### config.mk
export PLATFORM = asap7
export DESIGN_NAME = tdc_encoder_pipe
export DESIGN_NICKNAME = d
export VERILOG_FILES = /design/src/rtl/tdc_encoder_pipe.sv
export SDC_FILE = /design/constraint.sdc
export NUM_CORES = 1
export LEC_CHECK = 0
export BUFFER_PORTS_ARGS = -buffer_cell BUFx4_ASAP7_75t_R
export CAP_MARGIN = 30
export CORE_AREA = 1 1 17.1 17.3
export CORNER = TC
export DETAILED_ROUTE_END_ITERATION = 16
export DIE_AREA = 0 0 18.1 18.3
export PLACE_DENSITY = 0.6
export SLEW_MARGIN = 20
export SYNTH_ARGS = -nofsm -noshare
export SYNTH_HDL_FRONTEND = slang
export SYNTH_SLANG_ARGS = --single-unit
### constraint.sdc
# times in ps, capacitances in fF
create_clock -name clk -period 1120 [get_ports clk]
set_input_delay 224 -clock clk [delete_from_list [all_inputs] [get_ports clk]]
set_output_delay 224 -clock clk [all_outputs]
set_load 0.5 [all_outputs]
### src/rtl/tdc_encoder_pipe.sv
// rtl/tdc_encoder_pipe.sv - pipelined bubble-tolerant TDC fine/coarse encoder
//
// Three register stages, fully streaming, no backpressure:
//   S1 captures the delay-line snapshot and both counter samples,
//   S2 registers the fine bin, coarse select and bubble flag,
//   S3 registers the combined timestamp and the flags.
//
// Ports:
//   clk, rst        system clock, asynchronous active-high reset
//   hit_valid       qualifies fine_raw_code / counterA / counterB for one cycle
//   fine_raw_code   delay-line thermometer snapshot (FINE_BITS taps)
//   counterA/B      ripple counter samples (CNT_BITS)
//   err_clr         synchronous clear of bubble_cnt, wins over increment
//   out_valid       tdc_code, fine_code and flags valid this cycle
//   tdc_code        coarse*(2*FINE_BITS)+fine, saturated to OUT_BITS
//   fine_code       fine bin 0..2*FINE_BITS-1
//   bubble_err      snapshot had more than one transition
//   sat_err         tdc_code saturated
//   bubble_cnt      saturating count of bubble hits
module tdc_encoder_pipe #(
    parameter int FINE_BITS    = 55,
    parameter int CNT_BITS     = 5,
    parameter int OUT_BITS     = 12,
    parameter int ERR_CNT_BITS = 8,
    localparam int FINE_W      = $clog2(2 * FINE_BITS)
) (
    input  logic                    clk,
    input  logic                    rst,
    input  logic                    hit_valid,
    input  logic [FINE_BITS-1:0]    fine_raw_code,
    input  logic [CNT_BITS-1:0]     counterA,
    input  logic [CNT_BITS-1:0]     counterB,
    input  logic                    err_clr,
    output logic                    out_valid,
    output logic [OUT_BITS-1:0]     tdc_code,
    output logic [FINE_W-1:0]       fine_code,
    output logic                    bubble_err,
    output logic                    sat_err,
    output logic [ERR_CNT_BITS-1:0] bubble_cnt
);

    localparam int BINS   = 2 * FINE_BITS;
    localparam int PCNT_W = $clog2(FINE_BITS + 1);
    localparam int SUM_W  = CNT_BITS + FINE_W + 1;
    // Compare width must hold both the sum and the all-ones code limit.
    localparam int CMP_W  = (SUM_W > OUT_BITS + 1) ? SUM_W : OUT_BITS + 1;

    // ---------------- S1: capture ----------------
    logic                 s1_valid;
    logic [FINE_BITS-1:0] s1_raw;
    logic [CNT_BITS-1:0]  s1_cnt_a;
    logic [CNT_BITS-1:0]  s1_cnt_b;

    always_ff @(posedge clk or posedge rst) begin
        if (rst) begin
            s1_valid <= 1'b0;
            s1_raw   <= '0;
            s1_cnt_a <= '0;
            s1_cnt_b <= '0;
        end else begin
            // Data loads every cycle; only the valid bit qualifies it.
            s1_valid <= hit_valid;
            s1_raw   <= fine_raw_code;
            s1_cnt_a <= counterA;
            s1_cnt_b <= counterB;
        end
    end

    // ---------------- S2: fine decode ----------------
    logic [PCNT_W-1:0]   pop;
    logic [PCNT_W-1:0]   trans;
    logic                sel;
    logic [FINE_W-1:0]   fine_d;
    logic [CNT_BITS-1:0] coarse_d;

    always_comb begin
        pop   = '0;
        trans = '0;
        for (int i = 0; i < FINE_BITS; i++) begin
            pop = pop + PCNT_W'(s1_raw[i]);
        end
        for (int i = 0; i < FINE_BITS - 1; i++) begin
            trans = trans + PCNT_W'(s1_raw[i] ^ s1_raw[i+1]);
        end
    end

    // raw[0] tells which half-cycle the edge is in: a run of ones from
    // tap 0 counts up through counter A's phase, a run of zeros counts the
    // second half against counter B. Popcount makes the decode tolerant of
    // isolated bubbles instead of latching onto the first transition.
    assign sel      = s1_raw[0];
    assign fine_d   = sel ? (FINE_W'(pop) - FINE_W'(1))
                          : (FINE_W'(BINS - 1) - FINE_W'(pop));
    assign coarse_d = sel ? s1_cnt_a : s1_cnt_b;

    logic                s2_valid;
    logic [FINE_W-1:0]   s2_fine;
    logic [CNT_BITS-1:0] s2_coarse;
    logic                s2_bubble;

    always_ff @(posedge clk or posedge rst) begin
        if (rst) begin
            s2_valid  <= 1'b0;
            s2_fine   <= '0;
            s2_coarse <= '0;
            s2_bubble <= 1'b0;
        end else begin
            s2_valid  <= s1_valid;
            s2_fine   <= fine_d;
            s2_coarse <= coarse_d;
            s2_bubble <= (trans > PCNT_W'(1));
        end
    end

    // ---------------- S3: combine and saturate ----------------
    logic [CMP_W-1:0] sum;
    logic             sat_d;

    assign sum   = CMP_W'(s2_coarse) * CMP_W'(BINS) + CMP_W'(s2_fine);
    assign sat_d = (sum > CMP_W'({OUT_BITS{1'b1}}));

    always_ff @(posedge clk or posedge rst) begin
        if (rst) begin
            out_valid  <= 1'b0;
            tdc_code   <= '0;
            fine_code  <= '0;
            bubble_err <= 1'b0;
            sat_err    <= 1'b0;
        end else begin
            out_valid <= s2_valid;
            // Result fields hold their last value between hits.
            if (s2_valid) begin
                tdc_code   <= sat_d ? {OUT_BITS{1'b1}} : sum[OUT_BITS-1:0];
                fine_code  <= s2_fine;
                bubble_err <= s2_bubble;
                sat_err    <= sat_d;
            end
        end
    end

    // Counts in step with the output register so bubble_cnt already
    // includes a bubble hit in the cycle its out_valid is shown.
    always_ff @(posedge clk or posedge rst) begin
        if (rst) begin
            bubble_cnt <= '0;
        end else if (err_clr) begin
            bubble_cnt <= '0;
        end else if (s2_valid && s2_bubble && (bubble_cnt != {ERR_CNT_BITS{1'b1}})) begin
            bubble_cnt <= bubble_cnt + ERR_CNT_BITS'(1);
        end
    end

endmodule

==> results of run 1 <==
-- final timing paths --
check | startpoint | endpoint | cells past startpoint
max in group asynchronous | rst | s1_cnt_a[3]$_DFF_PP0_ | 3
max reg2reg | s1_raw[0]$_DFF_PP0_ | s2_fine[5]$_DFF_PP0_ | 20
min in group asynchronous | rst | s1_raw[40]$_DFF_PP0_ | 2
max | s1_raw[0]$_DFF_PP0_ | s2_fine[5]$_DFF_PP0_ | 20
min | s1_valid$_DFF_PP0_ | s2_valid$_DFF_PP0_ | 1
min reg2reg | s1_valid$_DFF_PP0_ | s2_valid$_DFF_PP0_ | 1
-- cell type report --
| class | count | area [um2] | share of cell area |
|---|---|---|---|
| inverter | 175 | 7.71 | 0.0636 |
| tie | 109 | 4.77 | 0.0393 |
| clock inverter | 6 | 0.904 | 0.00745 |
| multi-input combinational | 360 | 52.4 | 0.432 |
| tap | 120 | 3.50 | 0.0289 |
| clock buffer | 10 | 1.09 | 0.00902 |
| sequential | 108 | 40.9 | 0.338 |
| timing repair buffer | 98 | 9.99 | 0.0824 |
-- cells by family after synthesis --
| kind of cell | synth area share |
|---|---|
| buffers and inverters | 0.0839 |
| flip-flops | 0.402 |
| adder cells (fa/ha/maj) | 0.206 |
| XOR/XNOR | 0.153 |
| AND/OR/NAND/NOR | 0.0815 |
| AO/OA/AOI/OAI | 0.0734 |
| other | 0.000858 |
-- per-layer routing --
| metal | wire length [um] | share of wire | global-route usage |
|---|---|---|---|
| M7 | 0 | 0 | 0 |
| M6 | 0 | 0 | 0 |
| M5 | 57 | 0.036 | 0.0218 |
| M4 | 125 | 0.078 | 0.0181 |
| M3 | 821 | 0.52 | 0.125 |
| M2 | 588 | 0.37 | 0.142 |
-- cell usage in the layout, fill, tap and decap left out, types with 2 or more instances in the layout --
master and count:
INVx1 173, DFFASRHQNx1 108, TIEHIx1 108, BUFx4 106, FAx1 99, XOR2x2 62, XNOR2x2 33, AND2x2 25
NAND2x1 24, OA21x2 18, AO21x1 16, OA211x2 11, NOR2x1 10, OR3x1 9, OAI21x1 8, AND3x1 7
OR2x2 7, MAJx2 6, AOI21x1 5, OR4x1 3, INVx6 3, OR5x1 2, INVx3 2, AO221x1 2
XNOR2x1 2, INVx5 2
-- sequential cells by signal, summed over array words and instances, names as in the netlist, 5 cells and up --
name        cells
bubble_cnt      8
s2_coarse       5
fine_code       7
tdc_code       11
s2_fine         7
s1_cnt_b        5
s1_raw         55
s1_cnt_a        5
-- through the flow --
step	hold WS, ps	instance area [um2]	setup WS (ps)
global route	46.4	121	16.9
detailed placement	47.3	119	75.5
finish	44.4	121	74.0
floorplan	46.6	107	185
CTS	45.5	121	68.5
global placement	46.9	119	91.9
==> flow_summary_export.csv, run 1 <==
group,metric,value,unit
setup_path,crit_buf_inv,6,
sta,max_freq,956,MHz
sta,slew_headroom,0.367,
yosys,synth.area.top_cells,"DFFASRHQNx1 40%, FAx1 20%, XOR2x2 9.8%",
cts,numCtsBuffers,9,
sta,fin_crit_sh,0.934,
cts,cts.sinks,108,
floorplanning,die_h,18.3,um
cts,cts_resized,0,
final_layout,instances_no_fill,986,
routing,num_vias,5573,
setup_path,critPathRequiredTime,1173,ps
cts,h-tree-depth,3,
cts,cts.root.buffer_cell,"BUFx4",
global_routing,grt_pass1_vias,5517,
routing,first_pass_iters,4,
outcome,status,"finished, final reports clean",
global_routing,grt_pass1_wl,2.67,mm
cts,insertion_delay,72,ps
run,maxCapViolCount,0,
yosys,netlist_area,102,um2
yosys,synthTopCellsByCount,"174 x INVx1, 108 x DFFASRHQNx1, 99 x FAx1, 62 x XOR2x2, 33 x XNOR2x2",
global_routing,grt_max_degree,62,
sta,worst_pin_slew,202,ps
routing,wirelength,1.59,mm
yosys,synth_cell_types,36,
yosys,dominantRegCellSynth,"DFFASRHQNx1",
routing,drc_errors,0,
final_layout,final_layout_size_suffix_gt1_frac,0.327,
setup_path,cpMostUsedCell,"FAx1",
floorplanning,fp.coreArea,260,um2
yosys,yosysSeqAreaShare,0.402,
routing,drt_iter0_drc,130,
setup_path,cp.arrival,1099,ps
sta,fin_crit,1046,ps
cts,max-clock-path-buffers,2,
floorplanning,initial_utilization,0.392,
yosys,yosys.area.top_type,"DFFASRHQNx1",
placed_design,routabilityCongestion,0.588,
yosys,syn_inst,657,
floorplanning,die_area,331,um2
setup_path,path_cells,"INVx3 -> FAx1 -> FAx1 -> INVx1 -> FAx1 -> INVx1 -> FAx1 -> INVx1 -> FAx1 -> INVx1 -> FAx1 -> INVx1 -> FAx1 -> FAx1 -> FAx1 -> MAJx2 -> MAJx2 -> FAx1 -> OA211x2 -> XNOR2x2",
floorplanning,ios,99,
sta,finalHoldViolations,0,
cts,postCtsHoldBufs,0,
routing,vias_per_cell,5.65,
sta,tns,0,ps
yosys,ys.warnings.count,1,
placed_design,port_buffers,97,
routing,wl_per_cell,1.62,um
setup_path,endpoint_kind,"flip-flop",
sta,rsz0062_at_grt,"false",
setup_path,slowest_delay,103,ps
setup_path,cp_max_fo,13,
yosys,avgSynthCellArea,0.155,um2
final_layout,area_growth,18.9,%
setup_path,crit_family,"adder cells",
cts,postCtsSetupBuffers,0,
placed_design,dp_cells,970,
sta,finalSetupViolations,0,
yosys,yosys.area.top_type_share,0.402,
setup_path,regToRegSetupSlack,74,ps
final_layout,fin_util,0.467,
placed_design,dpl.hpwl,1.38,mm
sta,drv_slew,0,
setup_path,critPathLaunchType,"flip-flop",
yosys,synthArstFlopShare,1.00,
sta,fin_skew,7.26,ps
setup_path,path_class,"flip-flop to flip-flop",
global_routing,overflow,0,
cts,cts_tree,"built",
floorplanning,placementRows,60,
final_layout,fill_cells,1344,
global_routing,track_usage,0.0624,
final_layout,fin_nets,1029,
yosys,ys_seq_elements,108,
final_layout,insertedDiodeCount,0,
min_path,hold_class,"flip-flop to flip-flop",
yosys,synth_most_common_cell,"INVx1",
setup_path,crit_slowest_cell,"DFFASRHQNx1",
floorplanning,die_x,18.1,um
cts,clkSlewWorstSetupHoldPaths,33,ps
routing,final_antenna_net_count,0,
Power of run 1 is not shown: default switching activity piles up to over one toggle a cycle in this logic, so the estimate is an artifact.
==> run 2, diff against run 1 <==
- PLACE_DENSITY: 0.6 -> 0.66
==> run 2 against run 1 <==
Compared with the run above: die area is the same; maximum frequency shrank 0.19%; register-to-register slack lost 2 ps; critical path depth is the same; routed wire length shrank 2.3%; critical endpoint unchanged.
==> flow_summary_export.csv, run 2 (same netlist as run 1, synthesis figures left out) <==
group,metric,value,unit
final_layout,largest_registers,"s1_raw: 55 flops, tdc_code: 11 flops, bubble_cnt: 8 flops",
final_layout,final_layout_size_suffix_gt1_frac,0.327,
setup_path,critPathRequiredTime,1172,ps
routing,dr_wl_m4,144,um
floorplanning,die_h,18.3,um
routing,first_pass_iters,4,
floorplanning,placementRows,60,
final_layout,final_cell_mix,"173 x INVx1, 108 x DFFASRHQNx1, 108 x TIEHIx1",
final_layout,largest_reg_flops,55,
sta,fin_skew,6.69,ps
sta,rsz0062_at_grt,"false",
outcome,status,"finished, final reports clean",
final_layout,final_common_cell,"INVx1",
global_routing,grt_max_degree,61,
cts,cts.root.buffer_cell,"BUFx4",
setup_path,cp.arrival,1100,ps
setup_path,slowest_delay,103,ps
routing,wirelength,1.56,mm
setup_path,endpoint_kind,"flip-flop",
routing,wl_m2,560,um
floorplanning,die_area,331,um2
sta,worst_pin_slew,203,ps
cts,cts.sinks,108,
cts,clkSlewWorstSetupHoldPaths,32,ps
final_layout,insertedDiodeCount,0,
sta,max_freq,954,MHz
routing,m3_length,789,um
routing,wl_per_cell,1.58,um
floorplanning,ios,99,
routing,drc_errors,0,
setup_path,crit_buf_inv,6,
placed_design,port_buffers,97,
sta,tns,0,ps
setup_path,cp_max_fo,13,
routing,drt_iter0_drc,129,
global_routing,overflow,0,
cts,cts_tree,"built",
cts,cts_resized,0,
routing,top_layer,"M5",
sta,fin_crit,1048,ps
cts,max-clock-path-buffers,2,
floorplanning,die_x,18.1,um
routing,final_antenna_net_count,0,
setup_path,path_class,"flip-flop to flip-flop",
sta,fin_crit_sh,0.936,
floorplanning,initial_utilization,0.392,
setup_path,critPathLaunchType,"flip-flop",
placed_design,routabilityCongestion,0.576,
setup_path,crit_family,"adder cells",
global_routing,grt_pass1_wl,2.64,mm
routing,vias_per_cell,5.62,
run,maxCapViolCount,0,
setup_path,cpMostUsedCell,"FAx1",
routing,num_vias,5545,
placed_design,dpl.hpwl,1.35,mm
setup_path,crit_slowest_cell,"DFFASRHQNx1",
final_layout,area_growth,19.3,%
floorplanning,fp.coreArea,260,um2
cts,numCtsBuffers,9,
min_path,hold_class,"flip-flop to flip-flop",
sta,drv_slew,0,
final_layout,fin_nets,1029,
cts,insertion_delay,70,ps
cts,postCtsSetupBuffers,0,
setup_path,path_cells,"INVx3 -> FAx1 -> FAx1 -> INVx1 -> FAx1 -> INVx1 -> FAx1 -> INVx1 -> FAx1 -> INVx1 -> FAx1 -> INVx1 -> FAx1 -> FAx1 -> FAx1 -> MAJx2 -> MAJx2 -> FAx1 -> OA211x2 -> XNOR2x2",
global_routing,grt_pass1_vias,5496,
final_layout,top_register,"s1_raw",
cts,postCtsHoldBufs,0,
sta,slew_headroom,0.367,
sta,finalHoldViolations,0,
global_routing,track_usage,0.0616,
cts,h-tree-depth,3,
sta,finalSetupViolations,0,
-- run 2: metrics by stage --
stage / setup WS, ps / cells / instance area, um2 / utilization / hold slack (ps)
after global placement: 97.3 / 970 / 119 / 0.459 / 46.9
after CTS: 65.1 / 986 / 122 / 0.468 / 45.2
after detailed placement: 73.6 / 970 / 119 / 0.459 / 47.2
final: 72.0 / 986 / 122 / 0.468 / 44.8
after floorplan: 185 / 764 / 107 / - / 46.6
after global routing: 12.5 / 986 / 122 / 0.468 / 46.7
-- run 2: worst paths after layout --
path,from,end,slack [ps],cells past startpoint
setup / recovery,s1_raw[0]$_DFF_PP0_,s2_fine[5]$_DFF_PP0_,72,20
hold / removal,s1_valid$_DFF_PP0_,s2_valid$_DFF_PP0_,45,1
setup reg to reg,s1_raw[0]$_DFF_PP0_,s2_fine[5]$_DFF_PP0_,72,20
hold reg to reg,s1_valid$_DFF_PP0_,s2_valid$_DFF_PP0_,45,1
max in group asynchronous,rst,bubble_cnt[5]$_DFFE_PP0P_,761,3
min in group asynchronous,rst,s1_raw[44]$_DFF_PP0_,179,2
-- run 2: layout make-up --
type | instances | area [um2]
timing repair buffer | 98 | 9.99
clock buffer | 12 | 1.47
tie | 109 | 4.77
fill | 1318 | 138
clock inverter | 4 | 0.875
inverter | 175 | 7.71
sequential | 108 | 40.9
tap | 120 | 3.50
multi-input combinational | 360 | 52.4
-- run 2: metal layers --
| layer | track usage | up-vias |
|---|---|---|
| M7 | 0 | - |
| M6 | 0 | 0 |
| M5 | 0.0234 | 0 |
| M4 | 0.0198 | 49 |
| M3 | 0.120 | 279 |
| M2 | 0.142 | 3198 |
| M1 | - | 2019 |
Power of run 2 is left out for the same reason.
==> run 3, diff against run 2 <==
- REMOVE_ABC_BUFFERS: default -> 1
==> run 3 against run 2 <==
Compared with the run above: critical path depth unchanged; sequential share of layout area grew 0.13 points; die area unchanged; maximum frequency fell by 0.37%; sequential cell count is the same; non-clock buffer count is the same; count of clock-buffer cells in the layout decreased by 2; via count is 1.9% higher; hold slack better by 0.71 ps; setup slack worse by 3.9 ps; final cell count down 0.10%; critical endpoint unchanged; largest cell class unchanged.
==> flow_summary_export.csv, run 3 (same netlist as run 1, synthesis figures left out) <==
group,metric,value,unit
outcome,status,"finished, final reports clean",
routing,drt_iter0_drc,176,
cts,insertion_delay,70,ps
sta,slew_headroom,0.356,
final_layout,fill_cells,1314,
final_layout,final_layout_size_suffix_gt1_frac,0.326,
placed_design,routabilityCongestion,0.575,
cts,clkSlewWorstSetupHoldPaths,32,ps
sta,drv_slew,0,
global_routing,track_usage,0.0616,
floorplanning,fp.coreArea,260,um2
final_layout,final_common_cell,"INVx1",
routing,num_vias,5653,
sta,finalHoldViolations,0,
sta,rsz0062_at_grt,"false",
floorplanning,ios,99,
floorplanning,die_h,18.3,um
final_layout,largest_reg_flops,55,
routing,dr_wl_m4,148,um
global_routing,grt_pass1_vias,5683,
cts,postCtsHoldBufs,0,
setup_path,cp.arrival,1105,ps
floorplanning,die_area,331,um2
routing,wl_per_cell,1.58,um
floorplanning,placementRows,60,
final_layout,insertedDiodeCount,0,
cts,max-clock-path-buffers,2,
routing,drc_errors,0,
setup_path,cp_max_fo,13,
cts,postCtsSetupBuffers,0,
routing,wirelength,1.56,mm
routing,first_pass_iters,3,
placed_design,dpl.hpwl,1.37,mm
final_layout,largest_registers,"s1_raw: 55 flops, tdc_code: 11 flops, bubble_cnt: 8 flops",
sta,fin_crit_sh,0.939,
floorplanning,die_x,18.1,um
cts,numCtsBuffers,9,
final_layout,top_register,"s1_raw",
setup_path,endpoint_kind,"flip-flop",
sta,worst_pin_slew,206,ps
sta,max_freq,951,MHz
placed_design,port_buffers,97,
routing,wl_m2,547,um
final_layout,area_growth,18.8,%
global_routing,grt_max_degree,60,
setup_path,path_class,"flip-flop to flip-flop",
sta,finalSetupViolations,0,
run,maxCapViolCount,0,
final_layout,final_cell_mix,"173 x INVx1, 108 x DFFASRHQNx1, 108 x TIEHIx1",
routing,vias_per_cell,5.74,
cts,cts.sinks,108,
cts,h-tree-depth,3,
setup_path,critPathRequiredTime,1173,ps
setup_path,critPathLaunchType,"flip-flop",
sta,tns,0,ps
routing,m3_length,802,um
floorplanning,initial_utilization,0.392,
min_path,hold_class,"flip-flop to flip-flop",
global_routing,grt_pass1_wl,2.66,mm
cts,cts_resized,0,
global_routing,overflow,0,
sta,fin_crit,1052,ps
cts,cts.root.buffer_cell,"BUFx4",
routing,final_antenna_net_count,0,
sta,fin_skew,5.21,ps
cts,cts_tree,"built",
final_layout,fin_nets,1029,
## run 3: changes by cell type in the layout (fill, tap and decap cells not counted)
cell          before  now
CKINVDCx5p33       1    0
INVx6              0    2
INVx3              2    3
INVx5              2    1
BUFx8              2    0
## run 3: layout make-up
cell class              count  area [um2]  share of cell area
inverters                 175        7.71              0.0637
well taps                 120        3.50              0.0289
multi-input cells         360        52.4               0.432
clock buffers              10        1.12             0.00927
tie cells                 109        4.77              0.0394
flip-flops and latches    108        40.9               0.338
clock inverters             5       0.758             0.00626
repair buffers             98        9.99              0.0824
## run 3: through the flow
stage / instance area, um2 / hold slack [ps] / worst slack, ps / utilization / instances
final: 121 / 45.5 / 68.1 / 0.466 / 985
after global routing: 121 / 46.5 / 11.7 / 0.466 / 985
after CTS: 121 / 45.9 / 65.3 / 0.466 / 985
after detailed placement: 119 / 47.7 / 72.2 / 0.459 / 970
after global placement: 119 / 46.8 / 96.5 / 0.459 / 970
after floorplan: 106 / 46.6 / 154 / - / 752
## run 3: per-layer routing
| metal | GRT usage | up-vias | part of all wire |
|---|---|---|---|
| M7 | 0 | - | 0 |
| M6 | 0 | 0 | 0 |
| M5 | 0.0216 | 0 | 0.039 |
| M4 | 0.0193 | 54 | 0.095 |
| M3 | 0.123 | 305 | 0.51 |
| M2 | 0.140 | 3276 | 0.35 |
| M1 | - | 2018 | - |
## run 3: path summary, 6_finish.rpt
check,startpoint,to,slack (ps),depth (start not counted)
max,s1_raw[0]$_DFF_PP0_,s2_fine[5]$_DFF_PP0_,68,20
min,s1_valid$_DFF_PP0_,s2_valid$_DFF_PP0_,46,1
max reg2reg,s1_raw[0]$_DFF_PP0_,s2_fine[5]$_DFF_PP0_,68,20
min reg2reg,s1_valid$_DFF_PP0_,s2_valid$_DFF_PP0_,46,1
max in group asynchronous,rst,bubble_cnt[5]$_DFFE_PP0P_,770,3
min in group asynchronous,rst,s1_raw[42]$_DFF_PP0_,178,2
## run 3: worst max-delay path, stage by stage, from the launching register on
cell and delay [ps]:
DFFASRHQNx1 103, INVx3 40, FAx1 89, FAx1 66, INVx1 24, FAx1 54
INVx1 22, FAx1 57, INVx1 22, FAx1 51, INVx1 21, FAx1 59
INVx1 19, FAx1 59, FAx1 58, FAx1 50, MAJx2 41, MAJx2 30
FAx1 76, OA211x2 64, XNOR2x2 30
Power of run 3 is left out for the same reason.
